`src/rtl/u_div_pkg.sv`:
```
// u_div_pkg: shared types and constants for the sequential restoring divider.
//   div_state_e : controller states (idle, iterating, result held)
//   DIV_N       : default divisor/quotient/remainder width (dividend is 2*DIV_N)
//   DIV_CNT_W   : width of the step counter for the default width
//   DIV_SAT     : saturated quotient returned for zero-divisor and overflow
package u_div_pkg;

    localparam int unsigned DIV_N     = 8;
    localparam int unsigned DIV_CNT_W = $clog2(DIV_N);
    localparam logic [DIV_N-1:0] DIV_SAT = {DIV_N{1'b1}};

    typedef enum logic [1:0] {
        StIdle,
        StCalc,
        StDone
    } div_state_e;

endpackage

```
`src/rtl/u_div_step.sv`:
```
// u_div_step: one combinational restoring-division cell.
// Forms trial = {i_pr, i_bit} - {1'b0, i_b} with an (N+1)-bit ripple of full-adder
// cells (minuend + inverted subtrahend + carry-in 1), then selects between the
// trial difference and the plain shifted remainder.
//   i_pr   : partial remainder (always < i_b on entry)
//   i_bit  : next dividend bit shifted into the remainder
//   i_b    : divisor
//   o_pr   : updated partial remainder
//   o_qbit : quotient bit (1 when the trial subtraction did not borrow)
module u_div_step #(
    parameter int unsigned N = 8
) (
    input  logic [N-1:0] i_pr,
    input  logic         i_bit,
    input  logic [N-1:0] i_b,
    output logic [N-1:0] o_pr,
    output logic         o_qbit
);

    logic [N:0]   w_min;
    logic [N:0]   w_sub_n;
    logic [N-1:0] w_diff;
    logic [N+1:0] w_carry;

    assign w_min      = {i_pr, i_bit};
    assign w_sub_n    = ~{1'b0, i_b};
    assign w_carry[0] = 1'b1;

    for (genvar gi = 0; gi < N; gi++) begin : g_fa
        assign w_diff[gi]    = w_min[gi] ^ w_sub_n[gi] ^ w_carry[gi];
        assign w_carry[gi+1] = (w_min[gi] & w_sub_n[gi]) | (w_min[gi] & w_carry[gi]) |
                               (w_sub_n[gi] & w_carry[gi]);
    end

    // Only the carry of the top cell matters: the difference fits in N bits
    // whenever it is non-negative because i_pr < i_b.
    assign w_carry[N+1] = (w_min[N] & w_sub_n[N]) | (w_min[N] & w_carry[N]) |
                          (w_sub_n[N] & w_carry[N]);

    // Carry out of a subtraction done as addition means no borrow.
    assign o_qbit = w_carry[N+1];
    assign o_pr   = o_qbit ? w_diff : w_min[N-1:0];

endmodule

```
`src/rtl/u_seqdiv8.sv`:
```
// u_seqdiv8: iterative unsigned restoring divider, 2N-bit dividend by N-bit divisor,
// one quotient bit per clock, valid/ready handshake on operands and result.
//   clk, rst              : clock (rising edge), asynchronous active-high reset
//   in_valid / in_ready   : operand handshake; in_ready is high only when idle
//   a, b                  : dividend (2N bits) and divisor (N bits), sampled on accept
//   out_valid / out_ready : result handshake; result held until consumed
//   quot, rem             : quotient and remainder (held until the next result)
//   div_by_zero           : b was zero (quot saturated, rem = low half of a)
//   overflow              : true quotient exceeds N bits (quot saturated, rem = 0)
module u_seqdiv8
    import u_div_pkg::*;
#(
    parameter int unsigned N = DIV_N
) (
    input  logic           clk,
    input  logic           rst,
    input  logic           in_valid,
    output logic           in_ready,
    input  logic [2*N-1:0] a,
    input  logic [N-1:0]   b,
    output logic           out_valid,
    input  logic           out_ready,
    output logic [N-1:0]   quot,
    output logic [N-1:0]   rem,
    output logic           div_by_zero,
    output logic           overflow
);

    localparam int unsigned CntW = (N > 1) ? $clog2(N) : 1;
    localparam logic [N-1:0] Sat = {N{1'b1}};
    localparam logic [CntW-1:0] CntLast = CntW'(N - 1);

    div_state_e      r_state, w_state_nxt;
    logic [N-1:0]    r_pr, w_pr_nxt;
    logic [N-1:0]    r_sh, w_sh_nxt;
    logic [N-1:0]    r_b, w_b_nxt;
    logic [CntW-1:0] r_cnt, w_cnt_nxt;
    logic [N-1:0]    r_quot, w_quot_nxt;
    logic [N-1:0]    r_rem, w_rem_nxt;
    logic            r_dbz, w_dbz_nxt;
    logic            r_ovf, w_ovf_nxt;

    logic [N-1:0]    w_step_pr;
    logic            w_step_qbit;
    logic [N-1:0]    w_sh_shift;

    u_div_step #(
        .N (N)
    ) u_step (
        .i_pr   (r_pr),
        .i_bit  (r_sh[N-1]),
        .i_b    (r_b),
        .o_pr   (w_step_pr),
        .o_qbit (w_step_qbit)
    );

    // The dividend low half drains out of the top of r_sh while quotient bits
    // fill in from the bottom.
    assign w_sh_shift = {r_sh[N-2:0], w_step_qbit};

    always_ff @(posedge clk or posedge rst) begin
        if (rst) begin
            r_state <= StIdle;
            r_pr    <= '0;
            r_sh    <= '0;
            r_b     <= '0;
            r_cnt   <= '0;
            r_quot  <= '0;
            r_rem   <= '0;
            r_dbz   <= 1'b0;
            r_ovf   <= 1'b0;
        end else begin
            r_state <= w_state_nxt;
            r_pr    <= w_pr_nxt;
            r_sh    <= w_sh_nxt;
            r_b     <= w_b_nxt;
            r_cnt   <= w_cnt_nxt;
            r_quot  <= w_quot_nxt;
            r_rem   <= w_rem_nxt;
            r_dbz   <= w_dbz_nxt;
            r_ovf   <= w_ovf_nxt;
        end
    end

    always_comb begin
        w_state_nxt = r_state;
        w_pr_nxt    = r_pr;
        w_sh_nxt    = r_sh;
        w_b_nxt     = r_b;
        w_cnt_nxt   = r_cnt;
        w_quot_nxt  = r_quot;
        w_rem_nxt   = r_rem;
        w_dbz_nxt   = r_dbz;
        w_ovf_nxt   = r_ovf;

        unique case (r_state)
            StIdle: begin
                if (in_valid) begin
                    if (b == '0) begin
                        w_state_nxt = StDone;
                        w_dbz_nxt   = 1'b1;
                        w_ovf_nxt   = 1'b0;
                        w_quot_nxt  = Sat;
                        w_rem_nxt   = a[N-1:0];
                    end else if (a[2*N-1:N] >= b) begin
                        // High half already >= divisor: quotient needs more than N bits.
                        w_state_nxt = StDone;
                        w_dbz_nxt   = 1'b0;
                        w_ovf_nxt   = 1'b1;
                        w_quot_nxt  = Sat;
                        w_rem_nxt   = '0;
                    end else begin
                        w_state_nxt = StCalc;
                        w_pr_nxt    = a[2*N-1:N];
                        w_sh_nxt    = a[N-1:0];
                        w_b_nxt     = b;
                        w_cnt_nxt   = CntLast;
                        w_dbz_nxt   = 1'b0;
                        w_ovf_nxt   = 1'b0;
                    end
                end
            end
            StCalc: begin
                w_pr_nxt = w_step_pr;
                w_sh_nxt = w_sh_shift;
                if (r_cnt == '0) begin
                    w_state_nxt = StDone;
                    w_quot_nxt  = w_sh_shift;
                    w_rem_nxt   = w_step_pr;
                end else begin
                    w_cnt_nxt = r_cnt - 1'b1;
                end
            end
            StDone: begin
                if (out_ready) begin
                    w_state_nxt = StIdle;
                end
            end
            default: begin
                w_state_nxt = StIdle;
            end
        endcase
    end

    assign in_ready    = (r_state == StIdle);
    assign out_valid   = (r_state == StDone);
    assign quot        = r_quot;
    assign rem         = r_rem;
    assign div_by_zero = r_dbz;
    assign overflow    = r_ovf;

endmodule

```
`config.mk`:
```
export PLATFORM = ihp-sg13g2
export DESIGN_NAME = u_seqdiv8
export DESIGN_NICKNAME = d
export VERILOG_FILES = /design/src/rtl/u_div_pkg.sv /design/src/rtl/u_div_step.sv /design/src/rtl/u_seqdiv8.sv
export SDC_FILE = /design/constraint.sdc
export NUM_CORES = 1
export LEC_CHECK = 0
export ABC_AREA = 1
export BUFFER_PORTS_ARGS = -buffer_cell sg13g2_buf_2
export CAP_MARGIN = 20
export CORE_MARGIN = 35
export CORE_UTILIZATION = 35
export CTS_CLUSTER_DIAMETER = 100
export DETAILED_ROUTE_END_ITERATION = 8
export GPL_TIMING_DRIVEN = 1
export PLACE_DENSITY = 0.57
export SLEW_MARGIN = 10
export SYNTH_ARGS = -nofsm -noshare
export SYNTH_HDL_FRONTEND = slang
export SYNTH_SLANG_ARGS = --single-unit
```
`constraint.sdc`:
```
create_clock -name clk -period 5.2 [get_ports clk]
set_clock_uncertainty 0.2 [all_clocks]
set_input_delay 0.52 -clock clk [delete_from_list [all_inputs] [get_ports clk]]
set_output_delay 0.52 -clock clk [all_outputs]
set_load 0.01 [all_outputs]
```
==> impl_results.md, run 1 <==
* CP max-delay cell: dfrbpq_1
* Register bit total from synthesis at 47
* Crit-path cells: inv_2, o21ai_1, nand3_1, nand2_1, nand3_1, nand2_1, nand3_1, nand2_1, nand3_1, nand2_1, nand3_1, nand2_1, nand3_1, nand2_2, nand2_2, buf_1, nand3_1, nand3_1, a21oi_1
* Status: completed
* PostCTS Resize Cnt at 0
* Starting Density at 36.6%
* Yosys top cell area share at 50.5%
* Fmax achieved at 430 MHz
* Max stage delay on crit path at 220 ps
* Final Hold Violating Endpoints at 0
* Slew @ Worst Pin at 308 ps
* CTS Buffer Depth at 2
* Routed WL per cell at 26.3 um
* Die Area at 0.0339 mm^2
* Area delta synth->final at 13.1%
* Clock latency on the worst-skew pair at 230 ps
* ANT nets after route at 0
* TritonCTS clock tree: built
* Cts hold-fix bufs at 0
* DRC at 0
* Grt ovf at 0
* Pins over their fanout limit at 0
* Critical Path Start Type: register
* Root buffer cell: buf_4
* Crit. End Element: register
* LEAKAGE at 0.474 uW
* MaxCap Viol Count at 0
* All-Layer GR Usage at 4.11%
* Crit Path Class: register to register
* RSZ-0062 raised after global routing: no
* N_diodes at 0
* Arrival @ worst endpoint at 2240 ps
* Vias in the first global route at 2369
* Synth area leaders: dfrbpq_1 50%, nand2_1 8.4%, a21oi_1 7.4%
* Hold Path Class: register to register
* Clock Sinks at 47
* H-tree depth at 3
* Total power draw at 1460 uW
* Total routed wirelength at 10.1 mm
* Synth Flop Type: dfrbpq_1
* Die X at 184 um
* Mapped Avg Cell Area at 14.3 um^2
* Largest net degree at the start of global routing at 9
* Post-synthesis sequential area ratio at 50.5%
* Final Critical Period at 2330 ps
* Syn. warnings at 1
* Via/cell ratio at 5.80
* Cell area power density at 284 mW/mm^2
* Clock transition at the registers of the reported paths at 50 ps
* Synth unique cells at 20
* TritonCTS Buffers at 9
* Most common cell after layout, fill and taps aside: nand2_1
* Vias at 2227
* Syn Nets at 347
* Peak VDD IR at 2.14 mV
* Post-CTS setup buffers at 0
* Row count at 29
* Share of layout cells above drive strength 1 at 15.9%
* GPL Wtd Cong at 0.487
* Fin crit share at 44.7%
* Cell Area, Synth at 0.00456 mm^2
* Global-route wire length before repair at 15.6 mm
* Initial DRC count at 65
* Top cell by count, worst path: nand3_1
* Area leader, netlist: dfrbpq_1
* Drt pass-1 iters at 4
* Total negative slack at 0 ps
* Worst relative slew slack at 87.7%
* Gate Count Post-Synth at 319
* Setup violators final at 0
* # IOs at 48
* Nets at 413
* Initial antenna violation count at 0
* CP Data Required Time at 5110 ps
* Crit-path max FO at 8
* Tap cells at 0
* Slew Viols, Final at 0
* Vert. Die Dim at 184 um
* Most frequent cells in the layout: 53 x nand2_1, 47 x inv_1, 47 x dfrbpq_1, 47 x buf_2, 37 x a21oi_1
* Placeable Area at 0.0125 mm^2
* # port buffers at 47
* DP Wirelength at 8.40 mm
## logic make-up (layout without fill, tap and decap cells)
family / Yosys count / after routing / share of synthesized area [%]
compound gates: 70 / 70 / 14.3
buf+inv: 58 / 123 / 7.91
flops: 47 / 47 / 50.5
simple gates: 136 / 136 / 24.1
mux: 8 / 8 / 3.18
## critical path, delay by kind of cell, from the launching register on
kind | cells | cell delay (ps)
flops | 1 | 220
buf+inv | 2 | 200
simple gates | 15 | 1360
compound gates | 2 | 240
## power by group
part | switching [uW] | internal [uW]
clock network | 77.6 | 64.2
logic | 323 | 220
registers | 62.0 | 717
## synth_stat cells, types with 2 or more instances
cell	count
a21oi_1	37
a22oi_1	8
and2_1	7
buf_1	8
dfrbpq_1	47
inv_1	46
inv_2	2
mux2_1	8
nand2_1	53
nand2_2	2
nand2b_1	11
nand3_1	33
nor2_1	26
nor3_1	2
o21ai_1	24
## path summary, 6_finish.rpt
check / startpoint / to / slack (ps) / cells after the start
min in group asynchronous: rst / r_state[1] / 430 / 2
max in group asynchronous: rst / rem[6] / 3590 / 5
max: r_b[0] / rem[0] / 2870 / 19
min: div_by_zero / div_by_zero / 90 / 2
max reg2reg: r_b[0] / rem[0] / 2870 / 19
min reg2reg: div_by_zero / div_by_zero / 90 / 2
## per-layer routing
| metal | routed length, um | GRT usage (%) | part of all wire [%] |
|---|---|---|---|
| Metal2 | 5650 | 10.3 | 56 |
| Metal4 | 181 | 0.0258 | 1.8 |
| Metal3 | 4290 | 6.55 | 42 |
| Metal5 | 0 | 0 | 0 |
## state kept, by name (all words and copies together) (netlist names)
register / cells
rem: 8
r_b: 8
r_cnt: 3
div_by_zero: 1
r_pr: 8
r_state: 2
quot: 8
r_sh: 8
overflow: 1
## cell type report
type,instances,area (um^2)
clock buffers,9,131
clock inverters,1,5.44
fillers,805,7310
inverters,48,265
multi-input cells,214,1900
flip-flops and latches,47,2300
repair buffers,65,557
## stage by stage
step	area (um^2)	util (%)	worst slack [ps]	hold WS (ps)	cells
global route	5160	41.4	2620	110	384
global placement	5020	40.3	2780	86.5	374
CTS	5160	41.4	2890	98.0	384
finish	5160	41.4	2870	91.0	384
floorplan	4560	-	3240	80.0	319
detailed placement	5020	40.3	2780	79.9	374
Note: power is estimated with default switching activity, not from simulation.
==> run 2: changes to the inputs <==
==> constraint.sdc (replaced) <==
create_clock -name clk -period 2.4 [get_ports clk]
set_clock_uncertainty 0.2 [all_clocks]
set_input_delay 0.24 -clock clk [delete_from_list [all_inputs] [get_ports clk]]
set_output_delay 0.24 -clock clk [all_outputs]
set_load 0.01 [all_outputs]
==> impl_results.md, run 2 (synthesis results as in run 1) <==
* Status: completed
* Utilization after layout at 43.3% (+1.9 points)
* Total negative slack at 0 ps (unchanged)
* Via/cell ratio at 5.82 (+0.37%)
* Switching power total at 1040 uW (+120%)
* Worst r2r src: r_b[0]
* Row count at 29 (unchanged)
* Clock Sinks at 47 (unchanged)
* H-tree depth at 3 (unchanged)
* Total routed wirelength at 10.7 mm (+5.6%)
* RSZ-0062 raised after global routing: yes
* Peak VDD IR at 8.48 mV (+300%)
* Hold path startpoint: b[3]
* Root buffer cell: buf_4
* Hold Crit Depth at 3 (+1)
* Clock share of power at 9.6% (about the same)
* Metal3 WL at 4.53 mm (+5.6%)
* Vert. Die Dim at 184 um (unchanged)
* TritonCTS Buffers at 9 (unchanged)
* Cell area power density at 604 mW/mm^2 (+110%)
* Pins over their fanout limit at 0 (unchanged)
* CTS Buffer Depth at 2 (unchanged)
* Vias at 2340 (+5.1%)
* DP Wirelength at 8.60 mm (+2.4%)
* Crit-path max FO at 5 (-3)
* Hold Path Class: input port to register
* Metal4 wire len at 168 um (-7.2%)
* Initial antenna violation count at 0 (unchanged)
* Drt pass-1 iters at 4 (unchanged)
* Die X at 184 um (unchanged)
* Hold endpoint: r_b[3]
* Final Critical Period at 2230 ps (-99.0 ps)
* Worst R2R Setup Slack at 170 ps (-2700 ps)
* TritonCTS clock tree: built
* Placeable Area at 0.0125 mm^2 (unchanged)
* Final hold slack at 31.5 ps (-59.5 ps)
* Terminus of the critical flop-to-flop path: r_pr[6]
* Routed WL per cell at 26.6 um (+0.87%)
* Critical Path Start Type: register
* DRC at 0 (unchanged)
* LEAKAGE at 0.463 uW (-2.2%)
* Starting Density at 36.6% (unchanged)
* Initial DRC count at 83 (+28%)
* Setup WS pre-CTS at 121 ps (-2660 ps)
* Placed Instances at 377 (+0.80%)
* R2r worst-path depth at 19 (unchanged)
* Crit. End Element: register
* Share of layout cells above drive strength 1 at 16.9% (+1.0 points)
* CP Data Required Time at 2310 ps (-2800 ps)
* N_diodes at 0 (unchanged)
* ANT nets after route at 0 (unchanged)
* Fin crit share at 92.8% (+48 points)
* MaxCap Viol Count at 0 (unchanged)
* Metal2 WL at 5.99 mm (+6.0%)
* Vias in the first global route at 2453 (+3.5%)
* Grt ovf at 0 (unchanged)
* Most frequent cells in the layout: 53 x nand2_1, 50 x buf_2, 46 x inv_1, 45 x dfrbpq_1, 37 x a21oi_1
* Worst relative slew slack at 88.5% (+0.73 points)
* Post-route setup slack at 173 ps (-2700 ps)
* Clock transition at the registers of the reported paths at 50 ps (about the same)
* Sequential share of power at 51.9% (-1.3 points)
* Most common cell after layout, fill and taps aside: nand2_1
* Tap cells at 0 (unchanged)
* Final Hold Violating Endpoints at 0 (unchanged)
* Pint at 2220 uW (+120%)
* Largest net degree at the start of global routing at 9 (unchanged)
* All-Layer GR Usage at 4.32% (+0.21 points)
* Area delta synth->final at 18.2%
* # port buffers at 47 (unchanged)
* Nets at 431 (+4.4%)
* Arrival @ worst endpoint at 2140 ps (-100 ps)
* Global-route wire length before repair at 16.5 mm (+5.3%)
* Crit Path Class: register to register
* Slew Viols, Final at 0 (unchanged)
* Comb pwr share at 38.5% (+1.4 points)
* Clock latency on the worst-skew pair at 240 ps (about the same)
* Setup violators final at 0 (unchanged)
* Slew @ Worst Pin at 289 ps (-18.3 ps)
* Die Area at 0.0339 mm^2 (unchanged)
* Switching Fraction at 31.9% (+0.33 points)
* GPL Wtd Cong at 0.485 (-0.51%)
* Non-filler cells, final at 402 (+4.7%)
* Fmax achieved at 449 MHz (+4.4%)
* # IOs at 48 (unchanged)
run 2: metal layers:
metal / vias to the layer above / track usage, % / part of all wire [%]
Metal3: 31 / 6.66 / 42
Metal1: 1246 / - / -
Metal2: 1063 / 11.1 / 56
Metal4: 0 / 0 / 1.6
Metal5: - / 0 / 0
run 2: critical path, stage by stage, from the launching register on:
cell	delay, ps
dfrbpq_2	210
inv_2	30
o21ai_1	140
nand3_1	130
nand2_1	80
nand3_1	90
nand2_1	60
nand3_1	90
nand2_1	70
nand3_1	90
nand2_1	70
nand3_1	90
nand2_1	70
nand3_1	150
nand2_2	70
nand2_2	100
buf_2	110
nand3_1	40
nand3_1	130
a21oi_1	100
run 2: power groups by stage:
stage,sequential (uW),combinational (uW),clock (uW)
after floorplan,1700,813,0
after global placement,1700,1190,0
after detailed placement,1710,1210,0
after CTS,1690,1230,323
after global routing,1720,1430,351
final,1690,1250,312
run 2: layout make-up:
cell class,instances,area [um^2]
inverter,48,270
clock inverter,1,5.44
sequential,47,2310
clock buffer,9,131
timing repair buffer,83,782
fill,807,7080
multi-input combinational,214,1900
run 2: repair_timing:
item,CTS,global route
hold buffers,8,0
setup buffers,0,7
endpoints found under the setup margin,0,15
gates resized for setup,0,9
hold endpoints to repair,8,0
run 2: through the flow:
step                      area (um^2)  total power, uW
after floorplan                  4560             2510
after global placement           5050             2890
after detailed placement         5050             2920
after CTS                        5310             3240
after global routing             5390             3500
final                            5390             3260
run 2: how the worst max path moves through the flow:
| stage | startpoint | to | slack, ps | depth (start not counted) |
|---|---|---|---|---|
| 2_1_floorplan | r_b[0] | r_pr[0] | 480 | 19 |
| 3_3_place_gp | r_b[0] | rem[2] | 210 | 19 |
| 3_5_place_dp | r_b[0] | rem[1] | 120 | 19 |
| 4_1_cts | r_b[0] | rem[1] | 100 | 19 |
| 5_1_grt | r_b[0] | rem[1] | -20 | 19 |
| 6_report | r_b[0] | r_pr[6] | 170 | 19 |
==> run 3: changes to the inputs <==
--- a/config.mk
+++ b/config.mk
@@ -10,6 +10,7 @@
 export CAP_MARGIN = 20
 export CORE_MARGIN = 35
 export CORE_UTILIZATION = 35
+export CTS_BUF_LIST = sg13g2_buf_16
 export CTS_CLUSTER_DIAMETER = 100
 export DETAILED_ROUTE_END_ITERATION = 8
 export GPL_TIMING_DRIVEN = 1
==> impl_results.md, run 3 (synthesis results as in run 1) <==
* Status: completed
* Root buffer cell: buf_16
* Total routed wirelength at 10.7 mm (-0.22%)
* Cts hold-fix bufs at 0 (-8)
* CP max-delay cell: dfrbpq_2
* Clock Sinks at 47 (unchanged)
* Placeable Area at 0.0125 mm^2 (unchanged)
* Top cell by count, worst path: nand3_1
* Metal4 wire len at 180 um (+7.1%)
* Die Area at 0.0339 mm^2 (unchanged)
* DP Wirelength at 8.60 mm (unchanged)
* CP Data Required Time at 2240 ps (-70 ps)
* Metal2 WL at 5.97 mm (-0.27%)
* Global-route wire length before repair at 16.4 mm (-0.61%)
* Vias in the first global route at 2424 (-1.2%)
* Crit-path max FO at 5 (unchanged)
* Via/cell ratio at 5.89 (+1.2%)
* ANT nets after route at 0 (unchanged)
* CTS Buffer Depth at 2 (unchanged)
* H-tree depth at 3 (unchanged)
* Row count at 29 (unchanged)
* Clock transition at the registers of the reported paths at 20 ps (-30 ps)
* Metal3 WL at 4.51 mm (-0.40%)
* TritonCTS clock tree: built
* All-Layer GR Usage at 4.29% (-0.026 points)
* Final Critical Period at 2200 ps (-22.4 ps)
* Final hold slack at 59.0 ps (+27.5 ps)
* Largest net degree at the start of global routing at 9 (unchanged)
* Worst path top cell family by delay: simple AND/OR/NAND/NOR gates
* Vert. Die Dim at 184 um (unchanged)
* MaxCap Viol Count at 0 (unchanged)
* Peak VDD IR at 6.05 mV (-29%)
* Grt ovf at 0 (unchanged)
* Most common cell after layout, fill and taps aside: nand2_1
* Slew @ Worst Pin at 287 ps (-2.68 ps)
* Critical path buffer and inverter count at 2 (unchanged)
* Arrival @ worst endpoint at 2040 ps (-100 ps)
* Initial antenna violation count at 0 (unchanged)
* # IOs at 48 (unchanged)
* Utilization after layout at 44.4% (+1.1 points)
* Hold Path Class: input port to register
* Fin crit share at 91.9% (-0.93 points)
* Starting Density at 36.6% (unchanged)
* Die X at 184 um (unchanged)
* Clock latency on the worst-skew pair at 160 ps (-80 ps)
* Setup violators final at 0 (unchanged)
* Drt pass-1 iters at 4 (unchanged)
* Tap cells at 0 (unchanged)
* RSZ-0062 raised after global routing: yes
* Nets at 423 (-1.9%)
* Pins over their fanout limit at 0 (unchanged)
* # port buffers at 47 (unchanged)
* Crit. End Element: register
* Critical Path Start Type: register
* Fmax achieved at 454 MHz (+1.0%)
* Worst relative slew slack at 88.6% (+0.11 points)
* GPL Wtd Cong at 0.485 (unchanged)
* Most frequent cells in the layout: 53 x nand2_1, 48 x buf_2, 47 x inv_1, 45 x dfrbpq_1, 37 x a21oi_1
* Cell area power density at 673 mW/mm^2 (+11%)
* Final Hold Violating Endpoints at 0 (unchanged)
* DRC at 0 (unchanged)
* Vias at 2320 (-0.85%)
* Area delta synth->final at 21.3%
* Worst R2R Setup Slack at 200 ps (+20 ps)
* Crit-path cells: inv_2, o21ai_1, nand3_1, nand2_1, nand3_1, nand2_1, nand3_1, nand2_1, nand3_1, nand2_1, nand3_1, nand2_1, nand3_1, nand2_2, nand2_2, buf_1, nand3_1, nand3_1, a21oi_1
* Routed WL per cell at 27.1 um (+1.8%)
* Slew Viols, Final at 0 (unchanged)
* Share of layout cells above drive strength 1 at 16.5% (-0.42 points)
* Initial DRC count at 120 (+45%)
* Max stage delay on crit path at 200 ps (about the same)
* N_diodes at 0 (unchanged)
* LEAKAGE at 0.462 uW (-0.24%)
* Crit Path Class: register to register
* TritonCTS Buffers at 9 (unchanged)
## run 3: cell count changes in the layout (fill, tap and decap cells not counted), sizes merged
| cell | change |
|---|---|
| dlygate4sd3 | -8 |
## run 3: worst reg2reg max path: stages (launching register included)
cell,delay [ps]
dfrbpq_2,200
inv_2,30
o21ai_1,140
nand3_1,130
nand2_1,80
nand3_1,90
nand2_1,60
nand3_1,90
nand2_1,60
nand3_1,90
nand2_1,70
nand3_1,90
nand2_1,70
nand3_1,140
nand2_2,70
nand2_2,100
buf_1,100
nand3_1,40
nand3_1,140
a21oi_1,90
## run 3: metrics by stage
step	setup slack (ps)	area (um^2)	setup TNS, ps	cells	total power, uW
floorplan	479	4560	0	319	2510
global placement	213	5050	0	377	2890
detailed placement	121	5050	0	377	2920
CTS	103	5460	0	387	3720
global route	-27.3	5540	-36.0	394	3970
finish	195	5540	0	394	3730
## run 3: final timing paths
path	startpoint	endpoint	cells past startpoint
max reg2reg	r_b[0]	rem[5]	19
min in group asynchronous	rst	r_sh[7]	2
max	r_b[0]	rem[5]	19
min	b[2]	r_b[2]	3
max in group asynchronous	rst	r_sh[2]	4
min reg2reg	div_by_zero	div_by_zero	2
## run 3: cell type report
type,count,area [um^2]
Fill cell,783,6930
Sequential cell,47,2310
Clock inverter,1,5.44
Multi-Input combinational cell,214,1900
Inverter,48,269
Timing Repair Buffer,75,648
Clock buffer,9,408
## run 3: metal layers
metal   share of wire, %  global-route usage [%]  vias up
Metal4               1.7                  0.0902        0
Metal5                 0                       0        -
Metal3                42                    6.61       37
Metal2                56                    10.9     1051
Metal1                 -                       -     1232
## run 3: report_power, final
part           internal [uW]  total [uW]  switching (uW)
Combinational            512        1240             730
Clock                    546         785             239
Sequential              1560        1700             136
## run 3: repair_timing
action | 4_1_cts | 5_1_grt
gates resized for setup | 0 | 6
endpoints found under the setup margin | 0 | 8
setup buffers | 0 | 7
